===== config.mk =====
export PLATFORM = asap7
export DESIGN_NAME = cmd_respond_engine_flat
export DESIGN_NICKNAME = d
export VERILOG_FILES = /design/src/rtl/cmd_respond_pkg.sv /design/src/rtl/cmd_respond_engine_if.sv /design/src/rtl/resp_byte_sender.sv /design/src/rtl/cmd_respond_engine.sv /design/src/flat_wrapper.sv
export SDC_FILE = /design/constraint.sdc
export NUM_CORES = 1
export LEC_CHECK = 0
export ABC_AREA = 1
export BUFFER_PORTS_ARGS = -buffer_cell BUFx2_ASAP7_75t_R
export CORE_MARGIN = 1
export CORE_UTILIZATION = 44
export CORNER = TC
export CTS_CLUSTER_DIAMETER = 5
export CTS_CLUSTER_SIZE = 8
export DETAILED_ROUTE_END_ITERATION = 10
export PLACE_DENSITY = 0.68
export SLEW_MARGIN = 20
export SYNTH_ARGS = -nofsm -noshare
export SYNTH_HDL_FRONTEND = slang
export SYNTH_SLANG_ARGS = --single-unit

===== constraint.sdc =====
# times in ps, capacitances in fF
create_clock -name clk -period 410 [get_ports clk]
set_clock_uncertainty 5 [all_clocks]
set_input_delay 41 -clock clk [delete_from_list [all_inputs] [get_ports clk]]
set_output_delay 41 -clock clk [all_outputs]
set_load 2 [all_outputs]

===== src/rtl/cmd_respond_pkg.sv =====
// Shared types and constants for the command/response engine.
package cmd_respond_pkg;

    typedef enum logic [1:0] {
        OpRead      = 2'd0,
        OpWrite     = 2'd1,
        OpBurstRead = 2'd2,
        OpRsvd      = 2'd3
    } op_e;

    localparam logic [3:0] HDR_SYNC = 4'hA;

    typedef enum logic [2:0] {
        StIdle,
        StDecode,
        StSendHdr,
        StRdIssue,
        StRdCapt,
        StSendData
    } state_e;

    // Command word layout for the default configuration; fields from MSB.
    localparam int unsigned CMD_DATA_W = 32;
    localparam int unsigned CMD_ADDR_W = 8;
    localparam int unsigned CMD_LEN_W  = 4;

    typedef struct packed {
        op_e                   op;
        logic [CMD_LEN_W-1:0]  len;
        logic [CMD_ADDR_W-1:0] addr;
        logic [CMD_DATA_W-1:0] wdata;
    } cmd_t;

    function automatic logic [7:0] make_header(input logic err, input op_e op);
        return {HDR_SYNC, 1'b0, err, op};
    endfunction

endpackage


===== src/rtl/cmd_respond_engine_if.sv =====
// Command FIFO, register-bank and UART-transmit signals of the engine.
interface cmd_respond_engine_if #(
    parameter int unsigned DATA_W = 32,
    parameter int unsigned ADDR_W = 8,
    parameter int unsigned LEN_W  = 4
);
    localparam int unsigned CMD_W = 2 + LEN_W + ADDR_W + DATA_W;

    logic [CMD_W-1:0]  cmd_fifo_rd_data;
    logic              cmd_fifo_valid;
    logic              cmd_fifo_rd_en;
    logic [ADDR_W-1:0] reg_addr;
    logic              reg_rd_en;
    logic [DATA_W-1:0] reg_rd_data;
    logic              reg_wr_en;
    logic [DATA_W-1:0] reg_wr_data;
    logic [7:0]        tx_data;
    logic              tx_data_en;
    logic              tx_busy;
    logic              busy;
    logic [7:0]        err_cnt;

    // Engine side.
    modport master (
        input  cmd_fifo_rd_data, cmd_fifo_valid, reg_rd_data, tx_busy,
        output cmd_fifo_rd_en, reg_addr, reg_rd_en, reg_wr_en, reg_wr_data,
        output tx_data, tx_data_en, busy, err_cnt
    );

    // FIFO / register bank / UART side.
    modport slave (
        output cmd_fifo_rd_data, cmd_fifo_valid, reg_rd_data, tx_busy,
        input  cmd_fifo_rd_en, reg_addr, reg_rd_en, reg_wr_en, reg_wr_data,
        input  tx_data, tx_data_en, busy, err_cnt
    );

endinterface


===== src/rtl/resp_byte_sender.sv =====
// Serialises up to NBYTES bytes of a word, MSB first, into uart_tx using its busy handshake.
module resp_byte_sender #(
    parameter int unsigned DATA_W = 32,
    parameter int unsigned NB_W   = 3
) (
    input  logic              clk,
    input  logic              rst_n,
    input  logic              load,
    input  logic [DATA_W-1:0] load_word,
    input  logic [NB_W-1:0]   load_nbytes,
    input  logic              tx_busy,
    output logic [7:0]        tx_data,
    output logic              tx_data_en,
    output logic              done
);

    logic [DATA_W-1:0] shreg_q, shreg_d;
    logic [NB_W-1:0]   cnt_q, cnt_d;
    logic [7:0]        tx_data_q, tx_data_d;
    logic              en_q, en_d;
    logic              guard_q, guard_d;
    logic [DATA_W-1:0] cur_word;
    logic [NB_W-1:0]   cur_cnt;
    logic              can_send;

    // Send decision; a load is visible in the same cycle so the first byte costs no extra cycle.
    always_comb begin
        cur_word  = load ? load_word : shreg_q;
        cur_cnt   = load ? load_nbytes : cnt_q;
        // en_q = strobe still pending, guard_q = UART has not raised tx_busy yet.
        can_send  = (cur_cnt != '0) && !tx_busy && !en_q && !guard_q;
        shreg_d   = cur_word;
        cnt_d     = cur_cnt;
        tx_data_d = tx_data_q;
        en_d      = can_send;
        guard_d   = en_q;
        if (can_send) begin
            tx_data_d = cur_word[DATA_W-1 -: 8];
            shreg_d   = cur_word << 8;
            cnt_d     = cur_cnt - NB_W'(1);
        end
    end

    // Byte shift register, remaining count and handshake state.
    always_ff @(posedge clk or negedge rst_n) begin
        if (!rst_n) begin
            shreg_q   <= '0;
            cnt_q     <= '0;
            tx_data_q <= '0;
            en_q      <= 1'b0;
            guard_q   <= 1'b0;
        end else begin
            shreg_q   <= shreg_d;
            cnt_q     <= cnt_d;
            tx_data_q <= tx_data_d;
            en_q      <= en_d;
            guard_q   <= guard_d;
        end
    end

    assign tx_data    = tx_data_q;
    assign tx_data_en = en_q;
    assign done       = (cnt_q == '0);

endmodule


===== src/rtl/cmd_respond_engine.sv =====
// Pops commands, performs register read/write/burst-read and streams the response frame to uart_tx.
module cmd_respond_engine
    import cmd_respond_pkg::*;
#(
    parameter int unsigned DATA_W   = 32,
    parameter int unsigned ADDR_W   = 8,
    parameter int unsigned NUM_REGS = 256,
    parameter int unsigned LEN_W    = 4
) (
    input logic                 clk,
    input logic                 rst_n,
    cmd_respond_engine_if.master bus
);

    localparam int unsigned NBYTES = DATA_W / 8;
    localparam int unsigned NB_W   = $clog2(NBYTES + 1);
    localparam int unsigned SUM_W  = ((ADDR_W > LEN_W) ? ADDR_W : LEN_W) + 1;
    localparam int unsigned CMD_W  = 2 + LEN_W + ADDR_W + DATA_W;

    state_e            state_q, state_d;
    op_e               op_q, op_d;
    logic [LEN_W-1:0]  len_q, len_d;
    logic [ADDR_W-1:0] addr_q, addr_d;
    logic [DATA_W-1:0] wdata_q, wdata_d;
    logic              err_q, err_d;
    logic [LEN_W:0]    words_q, words_d;
    logic [7:0]        err_cnt_q, err_cnt_d;

    logic [SUM_W-1:0]  last_addr;
    logic              err_now;
    logic              pop;
    logic              snd_load;
    logic [DATA_W-1:0] snd_word;
    logic [NB_W-1:0]   snd_nbytes;
    logic              snd_done;
    logic [7:0]        tx_data;
    logic              tx_data_en;

    // Range check is done one bit wider than the address so a burst can never wrap.
    always_comb begin
        last_addr = SUM_W'(addr_q) + ((op_q == OpBurstRead) ? SUM_W'(len_q) : '0);
        err_now   = (op_q == OpRsvd) || (last_addr >= SUM_W'(NUM_REGS));
    end

    // Next-state and strobe logic.
    always_comb begin
        state_d       = state_q;
        op_d          = op_q;
        len_d         = len_q;
        addr_d        = addr_q;
        wdata_d       = wdata_q;
        err_d         = err_q;
        words_d       = words_q;
        err_cnt_d     = err_cnt_q;
        pop           = 1'b0;
        bus.reg_rd_en = 1'b0;
        bus.reg_wr_en = 1'b0;
        snd_load      = 1'b0;
        snd_word      = '0;
        snd_nbytes    = '0;
        unique case (state_q)
            StIdle: begin
                if (bus.cmd_fifo_valid) begin
                    pop     = 1'b1;
                    op_d    = op_e'(bus.cmd_fifo_rd_data[CMD_W-1 -: 2]);
                    len_d   = bus.cmd_fifo_rd_data[DATA_W+ADDR_W +: LEN_W];
                    addr_d  = bus.cmd_fifo_rd_data[DATA_W +: ADDR_W];
                    wdata_d = bus.cmd_fifo_rd_data[DATA_W-1:0];
                    state_d = StDecode;
                end
            end
            StDecode: begin
                err_d   = err_now;
                words_d = (op_q == OpBurstRead) ? ({1'b0, len_q} + (LEN_W+1)'(1))
                                                : (LEN_W+1)'(1);
                bus.reg_wr_en = !err_now && (op_q == OpWrite);
                if (err_now && (err_cnt_q != 8'hFF)) begin
                    err_cnt_d = err_cnt_q + 8'd1;
                end
                // Header is armed here so it leaves on the SEND_HDR cycle.
                snd_load   = 1'b1;
                snd_word   = DATA_W'(make_header(err_now, op_q)) << (DATA_W - 8);
                snd_nbytes = NB_W'(1);
                state_d    = StSendHdr;
            end
            StSendHdr: begin
                if (snd_done) begin
                    state_d = (!err_q && (op_q == OpRead || op_q == OpBurstRead)) ? StRdIssue
                                                                                    : StIdle;
                end
            end
            StRdIssue: begin
                bus.reg_rd_en = 1'b1;
                state_d       = StRdCapt;
            end
            StRdCapt: begin
                snd_load   = 1'b1;
                snd_word   = bus.reg_rd_data;
                snd_nbytes = NB_W'(NBYTES);
                state_d    = StSendData;
            end
            StSendData: begin
                if (snd_done) begin
                    words_d = words_q - (LEN_W+1)'(1);
                    addr_d  = addr_q + ADDR_W'(1);
                    state_d = (words_q > (LEN_W+1)'(1)) ? StRdIssue : StIdle;
                end
            end
            default: state_d = StIdle;
        endcase
    end

    // FSM state and latched command.
    always_ff @(posedge clk or negedge rst_n) begin
        if (!rst_n) begin
            state_q   <= StIdle;
            op_q      <= OpRead;
            len_q     <= '0;
            addr_q    <= '0;
            wdata_q   <= '0;
            err_q     <= 1'b0;
            words_q   <= '0;
            err_cnt_q <= '0;
        end else begin
            state_q   <= state_d;
            op_q      <= op_d;
            len_q     <= len_d;
            addr_q    <= addr_d;
            wdata_q   <= wdata_d;
            err_q     <= err_d;
            words_q   <= words_d;
            err_cnt_q <= err_cnt_d;
        end
    end

    resp_byte_sender #(
        .DATA_W (DATA_W),
        .NB_W   (NB_W)
    ) u_sender (
        .clk         (clk),
        .rst_n       (rst_n),
        .load        (snd_load),
        .load_word   (snd_word),
        .load_nbytes (snd_nbytes),
        .tx_busy     (bus.tx_busy),
        .tx_data     (tx_data),
        .tx_data_en  (tx_data_en),
        .done        (snd_done)
    );

    // Pop is combinational from the FIFO head; keep it quiet while reset is held.
    assign bus.cmd_fifo_rd_en = pop && rst_n;
    assign bus.reg_addr       = addr_q;
    assign bus.reg_wr_data    = wdata_q;
    assign bus.tx_data        = tx_data;
    assign bus.tx_data_en     = tx_data_en;
    assign bus.busy           = (state_q != StIdle);
    assign bus.err_cnt        = err_cnt_q;

endmodule

===== src/flat_wrapper.sv =====
// flat-port wrapper written by rule: the top's interface ports become plain ports
module cmd_respond_engine_flat import cmd_respond_pkg::*;
#(
    parameter int unsigned DATA_W   = 32,
    parameter int unsigned ADDR_W   = 8,
    parameter int unsigned NUM_REGS = 256,
    parameter int unsigned LEN_W    = 4
)
  (clk, rst_n, bus_cmd_fifo_rd_data, bus_cmd_fifo_valid, bus_reg_rd_data, bus_tx_busy, bus_cmd_fifo_rd_en, bus_reg_addr, bus_reg_rd_en, bus_reg_wr_en, bus_reg_wr_data, bus_tx_data, bus_tx_data_en, bus_busy, bus_err_cnt);
  cmd_respond_engine_if #(.DATA_W(DATA_W), .ADDR_W(ADDR_W), .LEN_W(LEN_W)) bus_i ();
  input logic clk;
  input logic rst_n;
  input wire logic [$bits(bus_i.cmd_fifo_rd_data)-1:0] bus_cmd_fifo_rd_data;
  input wire logic [$bits(bus_i.cmd_fifo_valid)-1:0] bus_cmd_fifo_valid;
  input wire logic [$bits(bus_i.reg_rd_data)-1:0] bus_reg_rd_data;
  input wire logic [$bits(bus_i.tx_busy)-1:0] bus_tx_busy;
  output wire logic [$bits(bus_i.cmd_fifo_rd_en)-1:0] bus_cmd_fifo_rd_en;
  output wire logic [$bits(bus_i.reg_addr)-1:0] bus_reg_addr;
  output wire logic [$bits(bus_i.reg_rd_en)-1:0] bus_reg_rd_en;
  output wire logic [$bits(bus_i.reg_wr_en)-1:0] bus_reg_wr_en;
  output wire logic [$bits(bus_i.reg_wr_data)-1:0] bus_reg_wr_data;
  output wire logic [$bits(bus_i.tx_data)-1:0] bus_tx_data;
  output wire logic [$bits(bus_i.tx_data_en)-1:0] bus_tx_data_en;
  output wire logic [$bits(bus_i.busy)-1:0] bus_busy;
  output wire logic [$bits(bus_i.err_cnt)-1:0] bus_err_cnt;
  assign bus_i.cmd_fifo_rd_data = bus_cmd_fifo_rd_data;
  assign bus_i.cmd_fifo_valid = bus_cmd_fifo_valid;
  assign bus_i.reg_rd_data = bus_reg_rd_data;
  assign bus_i.tx_busy = bus_tx_busy;
  assign bus_cmd_fifo_rd_en = bus_i.cmd_fifo_rd_en;
  assign bus_reg_addr = bus_i.reg_addr;
  assign bus_reg_rd_en = bus_i.reg_rd_en;
  assign bus_reg_wr_en = bus_i.reg_wr_en;
  assign bus_reg_wr_data = bus_i.reg_wr_data;
  assign bus_tx_data = bus_i.tx_data;
  assign bus_tx_data_en = bus_i.tx_data_en;
  assign bus_busy = bus_i.busy;
  assign bus_err_cnt = bus_i.err_cnt;
  cmd_respond_engine #(.DATA_W(DATA_W), .ADDR_W(ADDR_W), .NUM_REGS(NUM_REGS), .LEN_W(LEN_W)) u_core (.clk(clk), .rst_n(rst_n), .bus(bus_i));
endmodule

==> reports/metrics.cfg, run 1 <==
[synth]
synth_area_per_cell_um2 = 0.137
synth.distinct_cells = 30
yosys_warnings = 1
ys_seq_elements = 108
syn_inst = 646
synth-async-reset-ratio_pct = 100
synth_top_area_share_pct = 46.2
synth.area.top_cells = DFFASRHQNx1, NAND2x1, INVx1
synth_seq_area_share_pct = 46.2
synth_largest_area_cell = DFFASRHQNx1
synth_flop_cell = DFFASRHQNx1
syn_area_um2 = 88.5

[worst_setup_path]
crit_path_start_kind = flop
crit_path_end_kind = flop
crit_type = flop to flop
crit_required_ps = 455
worstPathArrival_ps = 424
worstPathMaxFanout = 51

[route]
vias = 6451
drt_iter0_drc = 135
totalWireLength_um = 1790
first_pass_iters = 4
detail_route.wl_per_cell_um = 1.70
drc = 0
vias_per_cell = 6.13
ant_nets = 0

[floorplanning]
core_area_um2 = 199
dieWidth_um = 16.2
io_pins = 143
start_util_pct = 44.6
dieHeight_um = 16.2
die_area_um2 = 262
core.rowCount = 52

[global_routing]
grt_pass1_vias = 6191
grt_max_degree = 106
grt_use_m4_pct = 2.08
gr-usage-m2_pct = 19.1
grt_usage_pct = 8.44
grt_pass1_wl_um = 2900
use_m3_pct = 16.8
top_usage_layer = M2
grt_overflow_total = 0

[clock_tree]
clock-root-buffer = BUFx4
path_clk_slew_ps = 32
post_cts_resized = 0
cts_buffers = 9
clockBufferDepth = 2
htreeDepth = 3
cts_tree = done
clock-sinks = 108
clkLatencyLatePin_ps = 68

[outcome]
status = complete, no violations

[timing]
fin_setup_tns_ps = 0
period_share_pct = 92.3
timing.fmax_mhz = 2640
rsz0062_at_grt = no
max-slew-margin-rel_pct = 36.4
tightestPinTransition_ps = 204
finalHoldViolCount = 0
final.min_clock_period_ps = 378
drv_slew = 0
setup_viol = 0

[pwr]
leakagePower_nw = 72.4
p_per_area_nw_per_um2 = 14500
worst_ir_drop_vdd_mv = 4.61

[placement]
gp_congestion = 0.564
io_buffers = 142
dpl.hpwl_um = 1270
dp_cells = 978

[cells_and_area]
fin_nets = 1026
n_antenna_cell = 0
syn_to_final_growth_pct = 25.5
final-instance-count-excl-fill = 1053
post_route_cells_drive_above_1_share_pct = 28.3

[hold_path]
hold_class = input port to flop

[flow_run]
cap_violations = 0

==> sequential cells by signal, summed over array words and instances, names as in the netlist <==
signal,flops
u_core.state_q,3
u_core.u_sender.cnt_q,3
u_core.words_q,5
u_core.err_q,1
u_core.u_sender.tx_data,8
u_core.op_q,2
u_core.u_sender.shreg_q,32
u_core.bus.err_cnt,8
u_core.len_q,4
u_core.bus.reg_addr,8
u_core.bus.reg_wr_data,32
u_core.u_sender.guard_q,1
u_core.u_sender.tx_data_en,1
==> repair_timing <==
| action | in CTS | in global routing |
|---|---|---|
| setup buffers | 0 | 0 |
| endpoints found under the hold margin | 63 | 4 |
| hold buffers | 55 | 4 |
==> cells in the mapped netlist (2+ instances only) <==
cell type	instances
INVx1	112
DFFASRHQNx1	108
NAND2x1	97
AO21x1	55
NOR2x1	51
AND3x1	46
OAI21x1	40
BUFx2	24
AO22x1	17
AOI22x1	12
AND2x2	11
NAND3x1	11
AOI21x1	9
OA21x2	9
XOR2x2	9
BUFx6f	4
NOR3x1	4
OR3x1	4
AOI211x1	3
BUFx3	3
INVx2	3
OA22x2	3
NOR2x2	2
OAI22x1	2
XNOR2x2	2
==> cell families (layout without fill, tap and decap cells) <==
group                  after synthesis  count (layout)  share of synthesized area [%]
AO/OA/AOI/OAI                      151             151                           19.0
XOR/XNOR                            11              11                           1.99
buffers and inverters              147             343                           8.75
flip-flops                         108             108                           46.2
other                                1             108                         0.0494
AND/OR/NAND/NOR                    228             228                           24.0
==> cell type report <==
type | instances | area (um^2)
clock inverter | 4 | 0.365
timing repair buffer | 211 | 15.7
tap | 104 | 3.03
sequential | 108 | 40.9
fill | 1114 | 87.6
tie | 108 | 4.72
clock buffer | 12 | 1.40
multi-input combinational | 390 | 39.8
inverter | 116 | 5.15
==> cells in the final DEF, fill, tap and decap left out, types with 17 or more instances in the layout <==
cell	instances
BUFx2	201
INVx1	112
DFFASRHQNx1	108
TIEHIx1	108
NAND2x1	97
AO21x1	55
NOR2x1	51
AND3x1	46
OAI21x1	40
AO22x1	17
==> worst paths after layout <==
kind	start	endpoint	slack, ps	depth (start not counted)
setup / recovery	u_core.state_q[0]	u_core.u_sender.tx_data[7]	32	8
hold / removal	bus_reg_rd_data[28]	u_core.u_sender.tx_data[4]	4	4
setup reg to reg	u_core.state_q[0]	u_core.u_sender.tx_data[7]	32	8
hold reg to reg	u_core.u_sender.tx_data_en	u_core.u_sender.guard_q	50	1
max in group asynchronous	rst_n	u_core.op_q[1]	304	4
min in group asynchronous	rst_n	u_core.bus.reg_addr[6]	5	4
==> power breakdown <==
part,switching [mW],internal [mW]
combinational,0.533,0.360
clock,0.106,0.0679
sequential,0.0803,0.465
==> metrics by stage <==
stage | utilization, % | hold slack (ps) | power, mW | cell area, um^2 | setup WS, ps
after global placement | 52.9 | 30.9 | 1.44 | 105 | 56.8
after floorplan | - | 14.8 | 1.28 | 93.2 | 85.7
after CTS | 55.8 | 0.796 | 1.62 | 111 | 41.2
after global routing | 55.9 | 0.172 | 1.68 | 111 | 21.5
after detailed placement | 52.9 | 30.8 | 1.44 | 105 | 48.9
final | 55.9 | 3.61 | 1.61 | 111 | 31.6
==> metal layers <==
metal	wire length (um)	vias up	share of wire, %
M7	0	-	0
M3	867	341	48
M1	-	2536	-
M2	681	3465	38
M4	135	109	7.5
M5	107	0	6.0
M6	0	0	0
==> worst max-delay path, stage by stage (launching register included) <==
cell         delay [ps]
DFFASRHQNx1          93
NAND2x2              35
NOR2x2               26
INVx1                24
AND3x1               39
OAI21x1              18
BUFx6f               38
AND2x2               44
NOR2x1               10
(Power assumes the default switching activity.)
==> inputs of run 2 (changes only) <==
--- a/config.mk
+++ b/config.mk
@@ -14,6 +14,8 @@
 export CTS_CLUSTER_SIZE = 8
 export DETAILED_ROUTE_END_ITERATION = 10
 export PLACE_DENSITY = 0.68
+export RECOVER_POWER = 50
+export SKIP_LAST_GASP = 1
 export SLEW_MARGIN = 20
 export SYNTH_ARGS = -nofsm -noshare
 export SYNTH_HDL_FRONTEND = slang
==> constraint.sdc (replaced) <==
# times in ps, capacitances in fF
create_clock -name clk -period 410 [get_ports clk]
set_clock_uncertainty 5 [all_clocks]
set_input_delay 82 -clock clk [delete_from_list [all_inputs] [get_ports clk]]
set_output_delay 82 -clock clk [all_outputs]
set_load 2 [all_outputs]
==> run 2 against run 1 <==
The flow now finishes with violations (max-capacitance violations, max-slew violations). First-iteration DRC count down 41%. Core utilization decreased by 1.7 points. Flip-flop and latch count unchanged. Non-clock buffer count decreased by 54.
==> reports/metrics.cfg, run 2 (synthesized netlist as in run 1, its figures left out) <==
[worst_setup_path]
crit_path_end_kind = output pin
worstPathMaxFanout = 10
crit_required_ps = 323
worstReg2RegStart = u_core.state_q[0]
crit_path_start_kind = flop
worstPathArrival_ps = 298
rrSetupSlack_ps = 30
crit_start = u_core.state_q[0]
crit_path_end = bus_reg_wr_en
crit_type = flop to output pin
ff2ff_path_depth = 8
rr_endpoint = u_core.u_sender.tx_data[1]

[route]
wl_m3_um = 839
vias = 6193
drt_iter0_drc = 80
vias_per_cell = 6.20
first_pass_iters = 4
totalWireLength_um = 1740
drc = 0
dr_wl_m4_um = 148
wl_m2_um = 652
detail_route.wl_per_cell_um = 1.75
ant_nets = 0

[placement]
gp_congestion = 0.570
dpl.hpwl_um = 1260
io_buffers = 142
pre_cts_ws_ps = 14.4

[timing]
final.min_clock_period_ps = 385
period_share_pct = 93.9
finalHoldViolCount = 0
setup_viol = 0
fin_ws_ps = 25.1
fin_setup_tns_ps = 0
max-slew-margin-rel_pct = -49.2
timing.fmax_mhz = 2600
tightestPinTransition_ps = 478
drv_slew = 107
rsz0062_at_grt = no

[clock_tree]
htreeDepth = 3
clock-root-buffer = BUFx4
clock-sinks = 108
clockBufferDepth = 2
path_clk_slew_ps = 33
clkLatencyLatePin_ps = 68
cts_tree = done
cts_buffers = 9

[cells_and_area]
n_antenna_cell = 0
layout_commonest_cell = BUFx2
syn_to_final_growth_pct = 21.6
final_cell_mix = BUFx2, INVx1, DFFASRHQNx1, TIEHIx1, NAND2x1
post_route_cells_drive_above_1_share_pct = 24.1
fin_nets = 972

[floorplanning]
die_area_um2 = 262
core_area_um2 = 199
dieWidth_um = 16.2
dieHeight_um = 16.2
io_pins = 143
start_util_pct = 44.6
core.rowCount = 52

[global_routing]
grt_pass1_wl_um = 2830
grt_overflow_total = 0
grt_max_degree = 107
grt_pass1_vias = 5940
grt_usage_pct = 8.29

[flow_run]
cap_violations = 1

[pwr]
leakagePower_nw = 68.9
p_per_area_nw_per_um2 = 15000
worst_ir_drop_vdd_mv = 3.58

[hold_path]
hold_class = input port to async pin

[outcome]
violations = max-capacitance violations, max-slew violations
status = finished, violations left

-- run 2: stage by stage --
stage	utilization [%]	power (mW)	instance area [um^2]	std cells	hold WS (ps)
2_1_floorplan	-	1.28	93.2	753	49.8
3_3_place_gp	52.9	1.43	105	978	52.2
3_5_place_dp	52.9	1.44	105	978	50.1
4_1_cts	54.0	1.61	107	995	6.56
5_1_grt	54.2	1.68	108	999	5.07
6_report	54.2	1.61	108	999	9.16
-- run 2: final cells by class --
class | instances | area [um^2]
inverters | 116 | 5.15
multi-input cells | 390 | 39.9
clock inverters | 5 | 0.904
well taps | 104 | 3.03
clock buffers | 11 | 1.30
fillers | 1138 | 91.0
flip-flops and latches | 108 | 40.9
tie cells | 108 | 4.72
repair buffers | 157 | 11.7
-- run 2: worst min-delay path by stage --
stage / to / from / cells after the start / slack (ps)
after floorplan: u_core.err_q / u_core.err_q / 1 / 50
after global placement: u_core.u_sender.guard_q / u_core.u_sender.tx_data_en / 1 / 52
after detailed placement: u_core.u_sender.guard_q / u_core.u_sender.tx_data_en / 1 / 50
after CTS: u_core.bus.reg_addr[6] / rst_n / 2 / 7
after global routing: u_core.bus.reg_addr[6] / rst_n / 2 / 5
final: u_core.bus.reg_addr[6] / rst_n / 2 / 9
-- run 2: what timing repair did --
item / 4_1_cts / 5_1_grt
hold endpoints to repair: 2 / 0
gates resized for setup: 0 / 1
hold buffers: 1 / 0
setup buffers: 0 / 4
setup endpoints to repair: 0 / 4
-- run 2: metal layers --
layer | GRT usage (%) | share of wire (%)
M3 | 16.3 | 48
M7 | 0 | 0
M6 | 0 | 0
M5 | 3.43 | 6.0
M4 | 2.69 | 8.5
M2 | 18.4 | 37
-- run 2: report_power, final --
| group | internal [mW] | total [mW] | switching [mW] | leakage [nW] |
|---|---|---|---|---|
| Clock | 0.0657 | 0.175 | 0.109 | 2.21 |
| Sequential | 0.466 | 0.547 | 0.0815 | 17.6 |
| Combinational | 0.358 | 0.888 | 0.530 | 49.1 |
-- run 2: worst max-delay path, cell delays in order, from the launching register on --
cell and delay [ps]:
DFFASRHQNx1 95, NOR3x2 54, NAND2x1 35, NOR2x1 17, BUFx2 26
==> inputs of run 3 (changes only) <==
--- a/config.mk
+++ b/config.mk
@@ -5,7 +5,6 @@
 export SDC_FILE = /design/constraint.sdc
 export NUM_CORES = 1
 export LEC_CHECK = 0
-export ABC_AREA = 1
 export BUFFER_PORTS_ARGS = -buffer_cell BUFx2_ASAP7_75t_R
 export CORE_MARGIN = 1
 export CORE_UTILIZATION = 44
==> run 3 against run 2 <==
The run still ends with max-capacitance violations, max-slew violations unresolved. Setup slack got worse by 0.59 ps. Routed wire length shrank 1.4%. Non-clock buffer count is 7 lower. Global-route usage up 0.35 points. Via count decreased by 0.92%. Largest cell class unchanged.
==> reports/metrics.cfg, run 3 <==
[outcome]
status = finished, violations left
violations = max-capacitance violations, max-slew violations

[pwr]
combPwrFrac_pct = 52.1
share_seq_of_total_power_pct = 38.1
internal_power_uw = 954
switchingPower_uw = 636
clockPowerShare_pct = 9.7
swShare_pct = 40.0
worst_ir_drop_vdd_mv = 3.76
leakagePower_nw = 62.6
finalPower_mw = 1.59
p_per_area_nw_per_um2 = 16100

[floorplanning]
dieWidth_um = 15.6
io_pins = 143
die_area_um2 = 243
core.rowCount = 50
dieHeight_um = 15.6
core_area_um2 = 183
start_util_pct = 44.4

[worst_setup_path]
ff2ff_path_depth = 6
crit_path_end_kind = output pin
crit_path_start_kind = flop
crit_type = flop to output pin
worstPathMaxFanout = 10
worstPathArrival_ps = 299
cpPeakStageDelay_ps = 97
crit_required_ps = 323
crit_slowest_cell = DFFASRHQNx1
cp_cell_sequence = NAND2x1 -> NOR2x1 -> AND3x1 -> BUFx2

[synth]
synth.distinct_cells = 34
synth_area_per_cell_um2 = 0.142
syn_inst = 573
synth_seq_area_share_pct = 50.4
syn_area_um2 = 81.2
ys_seq_elements = 108
yosysMostFrequentCell = DFFASRHQNx1
synth_common_cells = DFFASRHQNx1, INVx1, AO21x1, NOR2x1, OA21x2
synth_top_area_share_pct = 50.4
synth-async-reset-ratio_pct = 100
synth_flop_cell = DFFASRHQNx1
synth_largest_area_cell = DFFASRHQNx1
yosys_warnings = 1
synth.area.top_cells = DFFASRHQNx1, AO21x1, OA21x2

[cells_and_area]
fill_cells = 995
layout_commonest_cell = BUFx2
final-instance-count-excl-fill = 910
syn_to_final_growth_pct = 21.3
n_antenna_cell = 0
fin_nets = 887
post_route_cells_drive_above_1_share_pct = 32.0
final_cell_mix = BUFx2, DFFASRHQNx1, TIEHIx1

[timing]
period_share_pct = 94.0
rsz0062_at_grt = no
setup_viol = 0
max-slew-margin-rel_pct = -63.5
drv_slew = 108
timing.fmax_mhz = 2590
final.min_clock_period_ps = 386
whs_ps = 10.5
fin_setup_tns_ps = 0
tightestPinTransition_ps = 523
finalHoldViolCount = 0

[clock_tree]
clkLatencyLatePin_ps = 68
cts_buffers = 9
clock-root-buffer = BUFx4
clock-sinks = 108
cts_setup_buffers = 0
path_clk_slew_ps = 32
clockBufferDepth = 2
htreeDepth = 3
cts_tree = done

[route]
first_pass_iters = 4
ant_nets = 0
totalWireLength_um = 1720
detail_route.wl_per_cell_um = 1.89
vias = 6136
drt_iter0_drc = 229
drc = 0
vias_per_cell = 6.74

[hold_path]
hold_class = input port to async pin

[global_routing]
grt_max_degree = 108
grt_pass1_vias = 5646
grt_usage_pct = 8.64
grt_overflow_total = 0
grt_pass1_wl_um = 2760

[flow_run]
cap_violations = 1

[placement]
dp_cells = 893
dpl.hpwl_um = 1240
io_buffers = 142
gp_congestion = 0.565

[run 3: path summary, 6_finish.rpt]
path / startpoint / end / slack [ps]
max: u_core.state_q[1] / bus_reg_wr_en / 24
min: rst_n / u_core.bus.reg_wr_data[7] / 10
max reg2reg: u_core.state_q[0] / u_core.bus.reg_wr_data[24] / 46
min reg2reg: u_core.u_sender.tx_data_en / u_core.u_sender.guard_q / 52
max in group asynchronous: rst_n / u_core.u_sender.tx_data[5] / 142
min in group clk: bus_cmd_fifo_rd_data[22] / u_core.bus.reg_wr_data[22] / 24
[run 3: cells by family (layout without fill, tap and decap cells)]
logic type | Yosys count | count (layout) | share of synthesized area, %
simple gates | 138 | 138 | 15.3
buf+inv | 136 | 266 | 9.01
other cells | 1 | 108 | 0.0539
xor+xnor | 2 | 2 | 0.395
flops | 108 | 108 | 50.4
compound gates | 188 | 188 | 24.9
[run 3: layout make-up]
cell class              count  area (um^2)  area share (%)
clock inverters             3        0.277           0.281
well taps                 100         2.92            2.96
multi-input cells         328         32.9            33.4
flip-flops and latches    108         40.9            41.6
inverters                 100         4.39            4.46
tie cells                 108         4.72            4.80
repair buffers            150         11.1            11.3
clock buffers              13         1.21            1.23
[run 3: stage by stage]
stage / area [um^2] / worst slack [ps] / utilization (%)
4_1_cts: 98.6 / 25.8 / 53.9
2_1_floorplan: 85.9 / 119 / -
3_3_place_gp: 97.0 / 72.3 / 53.0
5_1_grt: 98.5 / 13.3 / 53.8
3_5_place_dp: 97.0 / 63.5 / 53.0
6_report: 98.5 / 24.5 / 53.8
[run 3: what timing repair did]
item,CTS,global route
resized for setup,0,0
hold endpoints to repair,1,0
hold buffers,1,0
[run 3: power by group through the flow]
stage                     combinational, mW  clock, mW  sequential [mW]
after floorplan                       0.700          0            0.594
after global placement                0.819          0            0.613
after detailed placement              0.829          0            0.615
after CTS                             0.833      0.158            0.606
after global routing                  0.873      0.167            0.616
final                                 0.829      0.155            0.606
[run 3: metal layers]
| metal | routed length, um | global-route usage (%) | vias up | share of wire, % |
|---|---|---|---|---|
| M1 | - | - | 2286 | - |
| M2 | 612 | 19.1 | 3384 | 36 |
| M3 | 843 | 17.1 | 364 | 49 |
| M4 | 169 | 2.96 | 100 | 9.8 |
| M5 | 95 | 3.43 | 2 | 5.5 |
| M6 | 0 | 0 | 0 | 0 |
| M7 | 0 | 0 | - | 0 |
[run 3: critical path: cells and delay by family, from the launching register on]
kind | cells | cell delay (ps)
buffers and inverters | 1 | 22
flip-flops | 1 | 97
AND/OR/NAND/NOR | 3 | 109
